--- src/rtl/serial_adder_pkg.sv ---
// Shared definitions for the bit-serial adder controller: FSM encoding and
// the counter-width rule.
package serial_adder_pkg;

    typedef enum logic [1:0] {
        IDLE  = 2'd0,
        SHIFT = 2'd1,
        DONE  = 2'd2
    } state_t;

    // The counter runs 0..WIDTH-1, so clog2(WIDTH) bits suffice; keep at least one bit.
    function automatic int cnt_width(input int width);
        return (width <= 1) ? 1 : $clog2(width);
    endfunction

endpackage

--- src/rtl/full_adder_using_half_adder.sv ---
// 1-bit full adder built from two half-adder stages; purely combinational.
module full_adder_using_half_adder (
    input  logic a_in,
    input  logic b_in,
    input  logic c_in,
    output logic sum_out,
    output logic carry_out
);

    logic half_sum;
    logic half_carry_a;
    logic half_carry_b;

    assign half_sum     = a_in ^ b_in;
    assign half_carry_a = a_in & b_in;
    assign sum_out      = half_sum ^ c_in;
    assign half_carry_b = half_sum & c_in;
    assign carry_out    = half_carry_a | half_carry_b;

endmodule

--- src/rtl/serial_adder_ctrl.sv ---
// Bit-serial WIDTH-bit adder: streams operands LSB first through a single
// full-adder cell, one bit per clock, then presents {carry_out, sum_out}.
module serial_adder_ctrl
    import serial_adder_pkg::*;
#(
    parameter int WIDTH = 8
) (
    input  logic             clk_in,
    input  logic             rst_n_in,
    input  logic             start_in,
    input  logic [WIDTH-1:0] a_in,
    input  logic [WIDTH-1:0] b_in,
    input  logic             c_in,
    output logic             ready_out,
    output logic             busy_out,
    output logic             done_out,
    output logic [WIDTH-1:0] sum_out,
    output logic             carry_out,
    output state_t           state_out
);

    localparam int CNT_W = cnt_width(WIDTH);
    localparam logic [CNT_W-1:0] CNT_LAST = CNT_W'(WIDTH - 1);

    // Handshake: an operand set transfers on a rising edge where start_in=1 and
    // ready_out=1; start_in at any other time is dropped, never queued.
    state_t           state;
    logic [WIDTH-1:0] a_sh;
    logic [WIDTH-1:0] b_sh;
    logic [WIDTH-1:0] sum_sh;
    logic [WIDTH-1:0] sum_next;
    logic             carry_q;
    logic [CNT_W-1:0] cnt;
    logic             cell_sum;
    logic             cell_carry;

    full_adder_using_half_adder u_cell (
        .a_in      (a_sh[0]),
        .b_in      (b_sh[0]),
        .c_in      (carry_q),
        .sum_out   (cell_sum),
        .carry_out (cell_carry)
    );

    // Sum bits enter at the MSB so the LSB-first stream lands in order.
    generate
        if (WIDTH == 1) begin : g_sum_one
            assign sum_next = cell_sum;
        end else begin : g_sum_wide
            assign sum_next = {cell_sum, sum_sh[WIDTH-1:1]};
        end
    endgenerate

    always_ff @(posedge clk_in or negedge rst_n_in) begin
        if (!rst_n_in) begin
            state     <= IDLE;
            ready_out <= 1'b1;
            busy_out  <= 1'b0;
            done_out  <= 1'b0;
            sum_out   <= '0;
            carry_out <= 1'b0;
            a_sh      <= '0;
            b_sh      <= '0;
            sum_sh    <= '0;
            carry_q   <= 1'b0;
            cnt       <= '0;
        end else begin
            case (state)
                IDLE: begin
                    if (start_in) begin
                        a_sh      <= a_in;
                        b_sh      <= b_in;
                        carry_q   <= c_in;
                        cnt       <= '0;
                        state     <= SHIFT;
                        ready_out <= 1'b0;
                        busy_out  <= 1'b1;
                    end
                end
                SHIFT: begin
                    a_sh    <= a_sh >> 1;
                    b_sh    <= b_sh >> 1;
                    sum_sh  <= sum_next;
                    carry_q <= cell_carry;
                    cnt     <= cnt + CNT_W'(1);
                    if (cnt == CNT_LAST) begin
                        sum_out   <= sum_next;
                        carry_out <= cell_carry;
                        done_out  <= 1'b1;
                        state     <= DONE;
                    end
                end
                DONE: begin
                    done_out  <= 1'b0;
                    busy_out  <= 1'b0;
                    ready_out <= 1'b1;
                    state     <= IDLE;
                end
                default: begin
                    done_out  <= 1'b0;
                    busy_out  <= 1'b0;
                    ready_out <= 1'b1;
                    state     <= IDLE;
                end
            endcase
        end
    end

    assign state_out = state;

endmodule

--- config.mk ---
export PLATFORM = asap7
export DESIGN_NAME = serial_adder_ctrl
export DESIGN_NICKNAME = d
export VERILOG_FILES = /design/src/rtl/serial_adder_pkg.sv /design/src/rtl/full_adder_using_half_adder.sv /design/src/rtl/serial_adder_ctrl.sv
export SDC_FILE = /design/constraint.sdc
export NUM_CORES = 1
export LEC_CHECK = 0
export BUFFER_PORTS_ARGS = -buffer_cell BUFx2_ASAP7_75t_R
export CORE_MARGIN = 0.75
export CORE_UTILIZATION = 55
export CORNER = BC
export DETAILED_ROUTE_END_ITERATION = 16
export HOLD_SLACK_MARGIN = 5.0
export PLACE_DENSITY = 0.82
export SYNTH_ARGS = -nofsm -noshare
export SYNTH_HDL_FRONTEND = slang
export SYNTH_HIERARCHICAL = 1
export SYNTH_MINIMUM_KEEP_SIZE = 0
export SYNTH_SLANG_ARGS = --single-unit
--- constraint.sdc ---
# times in ps, capacitances in fF
create_clock -name clk_in -period 210 [get_ports clk_in]
set_clock_uncertainty 10 [all_clocks]
set_input_delay 21 -clock clk_in [delete_from_list [all_inputs] [get_ports clk_in]]
set_output_delay 21 -clock clk_in [all_outputs]
set_load 3 [all_outputs]
==> results of run 1 <==
## cells by family (layout without fill, tap and decap cells)
kind of cell | after synthesis | after routing
AND/OR/NAND/NOR | 40 | 40
adder cells (fa/ha/maj) | 1 | 1
AO/OA/AOI/OAI | 60 | 60
flip-flops | 41 | 41
other | 1 | 41
buffers and inverters | 49 | 110
## how the worst max path moves through the flow
stage	from	to	slack, ps	cells after the start
3_3_place_gp	state_out[1]	carry_out	35	5
2_1_floorplan	state_out[1]	sum_out[0]	37	6
6_report	state_out[1]	state_out[1]	21	3
4_1_cts	state_out[1]	state_out[1]	21	3
5_1_grt	state_out[1]	state_out[1]	15	3
3_5_place_dp	state_out[1]	carry_out	33	5
## sequential cells by signal, summed over array words and instances, names as in the netlist
| register | cells |
|---|---|
| a_sh | 8 |
| ready_out | 1 |
| done_out | 1 |
| busy_out | 1 |
| carry_out | 1 |
| sum_sh | 7 |
| sum_out | 8 |
| carry_q | 1 |
| state_out | 2 |
| cnt | 3 |
| b_sh | 8 |
## synth_stat cells (4+ instances only)
cell type    instances  share of area, %
BUFx2                6               1.5
AND2x2               4               1.2
OA21x2              11               3.9
OAI21x1              4               1.6
DFFASRHQNx1         41                53
AND3x1               7               2.1
OA211x2             14               5.6
INVx1               32               4.8
AO21x1               7               2.1
OR3x1               14               4.2
AOI21x1             21               8.4
NOR2x1               4               1.2
NAND2x1              8               2.4
## metal layers
metal  track usage (%)  vias to the layer above  routed length, microns
M1                   -                      787                       -
M7                   0                        -                       0
M2                19.9                     1099                     175
M6                   0                        0                       0
M4                2.31                       26                      50
M3                17.1                      126                     244
M5                3.49                        0                      22
## cells in the final DEF (no fill, tap or decap)
master / instances
BUFx2: 62
DFFASRHQNx1: 41
TIEHIx1: 41
INVx1: 32
AOI21x1: 21
OR3x1: 14
OA211x2: 14
OA21x2: 11
BUFx3: 9
NAND2x1: 8
AO21x1: 7
AND3x1: 7
AND2x2: 4
OAI21x1: 4
NOR2x1: 4
INVx3: 3
AO32x1: 2
INVx4: 1
INVx2: 1
OR5x2: 1
INVx5: 1
NAND2x2: 1
OR4x1: 1
AO22x1: 1
BUFx8: 1
FAx1: 1
## cell type report
type	instances	share of cell area [%]
inverters	37	4.89
repair buffers	65	13.3
well taps	52	4.14
clock inverters	1	0.199
clock buffers	7	1.67
tie cells	41	4.89
multi-input cells	101	28.5
flip-flops and latches	41	42.4
## power breakdown
group	leakage (nW)	switching (mW)	internal [mW]
Sequential	4.82	0.113	0.505
Clock	0.462	0.0951	0.0624
Combinational	11.0	0.400	0.391
Total	16.2	0.607	0.958
## worst max-delay path, cell delays in order, from the launching register on
cell and delay, ps:
DFFASRHQNx1 63, INVx4 9, BUFx3 22, BUFx2 22
## stage by stage
step / utilization (%) / setup slack (ps) / area [sq um]
after global placement: 67.5 / 35.1 / 34.3
after detailed placement: 67.5 / 33.0 / 34.3
after CTS: 72.2 / 21.2 / 36.7
after floorplan: - / 37.2 / 30.9
after global routing: 72.2 / 15.4 / 36.7
final: 72.2 / 21.0 / 36.7
==> flow_summary.json, run 1 <==
{
  "status": "finished, final reports clean",
  "clock-sinks": 41,
  "max-cap-violations": 0,
  "routed_wl_microns": 493,
  "crit_arrival_ps": 158,
  "vias": 2038,
  "yosys.area_share.simple_pct": 12.4,
  "finalNetCount": 313,
  "firstDrtPassIters": 2,
  "clk_pin_slew_ps": 27,
  "p_leak_nw": 16.2,
  "postSynthAreaPerCell_sq_um": 0.152,
  "synth_compound_area_share_pct": 22.8,
  "tightest_slew_ps": 75.5,
  "hold_viol": 0,
  "area_growth_pct": 25.9,
  "relSlewSlack_pct": 76.4,
  "setup_tns_ps": 0,
  "rsz0062_at_grt": "no",
  "hold_depth": 4,
  "hold_end": "ready_out",
  "wl_per_cell_microns": 1.43,
  "hold_buffers": 23,
  "ys.flop_type": "DFFASRHQNx1",
  "slew_viol_final": 0,
  "cts_buffers": 5,
  "synth_fa_ha_area_share_pct": 0.701,
  "dp_cells": 314,
  "crit_path_start_kind": "register",
  "min_from": "start_in",
  "start_util_pct": 57.3,
  "die_y_microns": 8.78,
  "hold_class": "input pin to register",
  "ys_seq_area_share_pct": 53.4,
  "dp_hpwl_microns": 344,
  "total_power_mw": 1.57,
  "die_x_microns": 8.78,
  "postCtsSetupBuffers": 0,
  "io_pins": 34,
  "seq_area_sq_um": 15.5,
  "multi_input_comb_area_sq_um": 10.5,
  "setup_viol_count_final": 0,
  "finalNonFillerCells": 345,
  "synth_cell_types": 28,
  "clk_path_buf_depth": 2,
  "htreeDepth": 2,
  "viasPerCell": 5.91,
  "r2r_setup_slack_ps": 25,
  "grt_pass1_vias": 1948,
  "peakVddDrop_mv": 8.27,
  "synth_xor_area_share_pct": 0,
  "cp.required_ps": 179,
  "numPortBuffers": 33,
  "grt_max_degree": 23,
  "fin_crit_ps": 189,
  "grt_pass1_wl_microns": 855,
  "fillCellCount": 272,
  "fmax_mhz": 5290,
  "grt_usage_pct": 8.72,
  "endpoint_kind": "primary output",
  "ant_nets": 0,
  "hold_ws_ps": 6.07,
  "core-area_sq_um": 50.8,
  "synthArstFlopShare_pct": 100,
  "cts_tree": "done",
  "route.detailed.drc": 0,
  "ys.warnings.count": 33,
  "p_per_area_nw_per_um2": 42700,
  "num_antenna_cells": 0,
  "synth_cells": 192,
  "r2r_cells": 4,
  "r2r_end": "b_sh[3]",
  "r2r_start": "state_out[0]",
  "place_congestion": 0.542,
  "drive_gt1_share_pct": 37.2,
  "synthesis.area_sq_um": 29.1,
  "cts_resized": 0,
  "clock_latency_ps": 39,
  "cts_root_buf": "BUFx2",
  "fin_crit_sh_pct": 90.0,
  "dieArea_sq_um": 77.0,
  "synth_comb_area_leader": "compound AO/OA/AOI/OAI gates",
  "crit_fanout": 16,
  "globalRouteOverflowTotal": 0,
  "std_cell_rows": 26,
  "ys_ff_latch": 41,
  "drt_iter0_drc": 52,
  "crit_type": "register to primary output"
}
No activity file was read; power rests on OpenSTA's default activity.
==> run 2, diff against run 1 <==
--- a/config.mk
+++ b/config.mk
@@ -11,7 +11,7 @@
 export CORNER = BC
 export DETAILED_ROUTE_END_ITERATION = 16
 export HOLD_SLACK_MARGIN = 5.0
-export PLACE_DENSITY = 0.82
+export PLACE_DENSITY = 0.87
 export SYNTH_ARGS = -nofsm -noshare
 export SYNTH_HDL_FRONTEND = slang
 export SYNTH_HIERARCHICAL = 1
==> run 2 against run 1 <==
Sequential power hardly changed. Die area unchanged. Total power rose by 2.6%. Setup slack worse by 1.5 ps. Clock power up 25%. Hold slack better by 1.6 ps. Via count increased by 4.3%.
==> flow_summary.json, run 2 (synthesized netlist as in run 1, its figures left out) <==
{
  "std_cell_rows": 26,
  "cts_buffers": 5,
  "fillCellCount": 240,
  "area_growth_pct": 27.1,
  "finalNetCount": 315,
  "crit_fanout": 16,
  "grt_pass1_vias": 2003,
  "top_regs": "a_sh: 8 flops, b_sh: 8 flops, sum_out: 8 flops",
  "die_x_microns": 8.78,
  "num_antenna_cells": 0,
  "final_cell_area_sq_um": 37.0,
  "wl_m3_microns": 262,
  "grt_usage_pct": 9.02,
  "place_congestion": 0.517,
  "cts_root_buf": "BUFx2",
  "firstDrtPassIters": 4,
  "endpoint_kind": "primary output",
  "clk_pin_slew_ps": 27,
  "numPortBuffers": 33,
  "die_y_microns": 8.78,
  "relSlewSlack_pct": 74.3,
  "hold_viol": 0,
  "route.detailed.drc": 0,
  "wl_per_cell_microns": 1.48,
  "setup_viol_count_final": 0,
  "tightest_slew_ps": 82.1,
  "viasPerCell": 6.12,
  "clock-sinks": 41,
  "cts_tree": "done",
  "crit_path_start_kind": "register",
  "vias": 2125,
  "fin_crit_sh_pct": 90.7,
  "p_per_area_nw_per_um2": 43400,
  "ant_nets": 0,
  "slew_viol_final": 0,
  "crit_arrival_ps": 159,
  "core-area_sq_um": 50.8,
  "drt_iter0_drc": 39,
  "routed_wl_microns": 513,
  "start_util_pct": 57.3,
  "status": "finished, final reports clean",
  "hold_class": "input pin to register",
  "setup_tns_ps": 0,
  "dieArea_sq_um": 77.0,
  "max-cap-violations": 0,
  "htreeDepth": 2,
  "drive_gt1_share_pct": 37.6,
  "fmax_mhz": 5250,
  "final_common_cell": "BUFx2",
  "cp.required_ps": 179,
  "dr_wl_m4_microns": 58,
  "p_leak_nw": 16.5,
  "dpl_cell_area_sq_um": 34.2,
  "rsz0062_at_grt": "no",
  "dp_hpwl_microns": 351,
  "most-common-layout-cells": "BUFx2, DFFASRHQNx1, TIEHIx1, INVx1, AOI21x1",
  "io_pins": 34,
  "clock_latency_ps": 39,
  "fin_crit_ps": 190,
  "m2_length_microns": 172,
  "grt_pass1_wl_microns": 885,
  "peakVddDrop_mv": 8.98,
  "globalRouteOverflowTotal": 0,
  "crit_type": "register to primary output",
  "grt_max_degree": 26,
  "clk_path_buf_depth": 2
}
-- run 2: cell types whose count changed in the layout (fill, tap and decap cells not counted), sizes merged --
cell | before | now
BUF | 72 | 75
INV | 38 | 37
-- run 2: per-stage QoR --
| step | instances | worst slack, ps | utilization, % | power [mW] | hold WS [ps] |
|---|---|---|---|---|---|
| 3_3_place_gp | 313 | 32.8 | 67.4 | 1.39 | 27.1 |
| 2_1_floorplan | 232 | 37.2 | - | 1.30 | -14.8 |
| 3_5_place_dp | 313 | 31.4 | 67.4 | 1.41 | 27.3 |
| 4_1_cts | 346 | 19.7 | 72.7 | 1.60 | 6.80 |
| 6_report | 347 | 19.5 | 72.9 | 1.61 | 7.64 |
| 5_1_grt | 347 | 12.1 | 72.9 | 1.66 | 5.10 |
-- run 2: area by class of cell --
| class | count | area, sq um | area share, % |
|---|---|---|---|
| clock buffer | 8 | 0.904 | 2.44 |
| inverter | 37 | 1.79 | 4.84 |
| multi-input combinational | 101 | 10.5 | 28.3 |
| sequential | 41 | 15.5 | 42.0 |
| tap | 52 | 1.52 | 4.10 |
| tie | 41 | 1.79 | 4.84 |
| timing repair buffer | 67 | 5.00 | 13.5 |
-- run 2: worst paths after layout --
| kind | start | to | slack (ps) | cells after the start |
|---|---|---|---|---|
| worst min-delay path | start_in | ready_out | 8 | 4 |
| worst max-delay path | state_out[1] | state_out[1] | 20 | 3 |
| min in group asynchronous | rst_n_in | ready_out | 9 | 5 |
| worst max register to register | state_out[0] | b_sh[5] | 26 | 4 |
| worst min register to register | ready_out | ready_out | 29 | 1 |
| max in group asynchronous | rst_n_in | a_sh[4] | 139 | 5 |
-- run 2: per-layer routing --
layer | GRT usage [%] | share of wire [%]
M2 | 20.1 | 34
M3 | 18.2 | 51
M4 | 2.52 | 11
M5 | 3.27 | 3.9
M6 | 0 | 0
M7 | 0 | 0
-- run 2: worst max-delay path, stage by stage (launching register included) --
cell and delay [ps]:
DFFASRHQNx1 63, INVx4 9, BUFx3 22, BUFx2 22
-- run 2: what timing repair did --
action                    in CTS  in global routing
hold buffers                  25                  1
hold endpoints to repair      44                  1
gates resized for setup        0                  0
setup buffers                  0                  0
-- run 2: power by group --
part           switching [mW]  internal [mW]
logic                   0.401          0.389
clock network          0.0941          0.103
registers               0.114          0.505
total                   0.610          0.996
==> run 3, diff against run 2 <==
--- a/config.mk
+++ b/config.mk
@@ -9,6 +9,7 @@
 export CORE_MARGIN = 0.75
 export CORE_UTILIZATION = 55
 export CORNER = BC
+export CTS_BUF_LIST = BUFx8_ASAP7_75t_R
 export DETAILED_ROUTE_END_ITERATION = 16
 export HOLD_SLACK_MARGIN = 5.0
 export PLACE_DENSITY = 0.87
==> run 3 against run 2 <==
Clock power grew 7%. Count of clock-buffer cells in the layout shrank 3. Global-route usage shrank 0.068 points. Combinational power is essentially flat. Via count shrank 0.99%. Sequential share of layout area shrank 0.066 points. Total power grew 0.97%. Register-to-register slack gained 2 ps. Utilization grew 0.11 points. Non-clock buffer count shrank 1. Sequential power is essentially flat. Critical path type unchanged. Critical endpoint unchanged. Highest routed layer unchanged.
==> flow_summary.json, run 3 (synthesized netlist as in run 1, its figures left out) <==
{
  "hold_end": "b_sh[7]",
  "postCtsSetupBuffers": 0,
  "cts_resized": 0,
  "place_congestion": 0.517,
  "fillCellCount": 242,
  "fin_crit_ps": 184,
  "m2_length_microns": 177,
  "dieArea_sq_um": 77.0,
  "hold_ws_ps": 12.7,
  "setup_tns_ps": 0,
  "htreeDepth": 2,
  "wl_m3_microns": 259,
  "top_regs": "a_sh: 8 flops, b_sh: 8 flops, sum_out: 8 flops",
  "dp_hpwl_microns": 351,
  "crit_fanout": 16,
  "tightest_slew_ps": 82.8,
  "critical_path.top_delay_family": "flip-flops",
  "drive_gt1_share_pct": 37.1,
  "cts_tree": "done",
  "fin_crit_sh_pct": 87.5,
  "peakVddDrop_mv": 9.65,
  "hold_viol": 0,
  "status": "finished, final reports clean",
  "crit_arrival_ps": 153,
  "firstDrtPassIters": 2,
  "vias": 2104,
  "path_cells": "INVx4 > BUFx3 > BUFx2",
  "endpoint_kind": "primary output",
  "critPathBufInv": 3,
  "hold_buffers": 25,
  "finalNetCount": 314,
  "wl_per_cell_microns": 1.47,
  "dr_wl_m4_microns": 52,
  "viasPerCell": 6.08,
  "crit_path_start": "state_out[1]",
  "crit_path_start_kind": "register",
  "hold_depth": 4,
  "cp.required_ps": 179,
  "io_pins": 34,
  "grt_pass1_vias": 1979,
  "clock-sinks": 41,
  "final_common_cell": "BUFx2",
  "crit_type": "register to primary output",
  "min_from": "b_in[7]",
  "total_power_mw": 1.62,
  "grt_pass1_wl_microns": 874,
  "route.detailed.drc": 0,
  "p_leak_nw": 16.6,
  "hold_class": "input pin to register",
  "num_antenna_cells": 0,
  "relSlewSlack_pct": 74.1,
  "rsz0062_at_grt": "no",
  "cts_buffers": 5,
  "max-cap-violations": 0,
  "p_per_area_nw_per_um2": 43700,
  "routed_wl_microns": 509,
  "die_y_microns": 8.78,
  "r2r_cells": 5,
  "r2r_setup_slack_ps": 28,
  "critical_path.max_stage_delay_ps": 60,
  "grt_usage_pct": 8.96,
  "area_growth_pct": 27.3,
  "fmax_mhz": 5440,
  "ant_nets": 0,
  "clk_path_buf_depth": 2,
  "die_x_microns": 8.78,
  "clk_pin_slew_ps": 13,
  "fin_util_pct": 73.0,
  "std_cell_rows": 26,
  "cts_root_buf": "BUFx8",
  "clock_latency_ps": 37,
  "start_util_pct": 57.3,
  "numPortBuffers": 33,
  "most-common-layout-cells": "BUFx2, DFFASRHQNx1, TIEHIx1, INVx1, AOI21x1",
  "setup_viol_count_final": 0,
  "globalRouteOverflowTotal": 0,
  "cp_slowest_cell": "DFFASRHQNx1",
  "core-area_sq_um": 50.8,
  "drt_iter0_drc": 68,
  "slew_viol_final": 0,
  "r2r_end": "sum_out[7]",
  "grt_max_degree": 26,
  "r2r_start": "state_out[1]"
}
-- run 3: cell types whose count changed in the layout (fill, tap and decap cells not counted) --
cell and delta:
BUFx12 -2, BUFx2 -7, BUFx8 +5, INVx1 +1, INVx2 +2
-- run 3: power breakdown --
group          switching (mW)  internal [mW]
combinational           0.400          0.389
sequential              0.114          0.508
clock                  0.0989          0.112
-- run 3: cell type report --
| class | instances | area, sq um | area share, % |
|---|---|---|---|
| Clock buffer | 5 | 0.875 | 2.36 |
| Clock inverter | 3 | 0.160 | 0.433 |
| Inverter | 37 | 1.79 | 4.84 |
| Multi-Input combinational cell | 101 | 10.5 | 28.2 |
| Sequential cell | 41 | 15.5 | 41.9 |
| Tap cell | 52 | 1.52 | 4.09 |
| Tie cell | 41 | 1.79 | 4.84 |
| Timing Repair Buffer | 66 | 4.93 | 13.3 |
-- run 3: worst register-to-register path, delay by kind of cell (launching register included) --
family / cells / stage delay, ps
AO/OA/AOI/OAI: 1 / 11
AND/OR/NAND/NOR: 2 / 63
buffers and inverters: 2 / 25
flip-flops: 1 / 59
-- run 3: routing by layer --
metal | GRT usage (%) | share of wire, % | up-vias
M6 | 0 | 0 | 0
M7 | 0 | 0 | -
M3 | 17.8 | 51 | 155
M2 | 19.9 | 35 | 1137
M4 | 3.01 | 10 | 23
M1 | - | - | 789
M5 | 3.21 | 4.1 | 0
-- run 3: worst max-delay path by stage --
stage,endpoint,cells after the start
2_1_floorplan,sum_out[0],6
3_3_place_gp,sum_out[7],5
3_5_place_dp,sum_out[7],5
4_1_cts,state_out[1],3
5_1_grt,state_out[1],3
6_report,state_out[1],3
-- run 3: metrics by stage --
stage          cells  instance area [sq um]  setup slack (ps)
2_1_floorplan    232                   30.9              37.2
3_3_place_gp     313                   34.2              32.8
3_5_place_dp     313                   34.2              31.4
4_1_cts          346                   37.1              26.7
5_1_grt          346                   37.1              20.5
6_report         346                   37.1              26.3
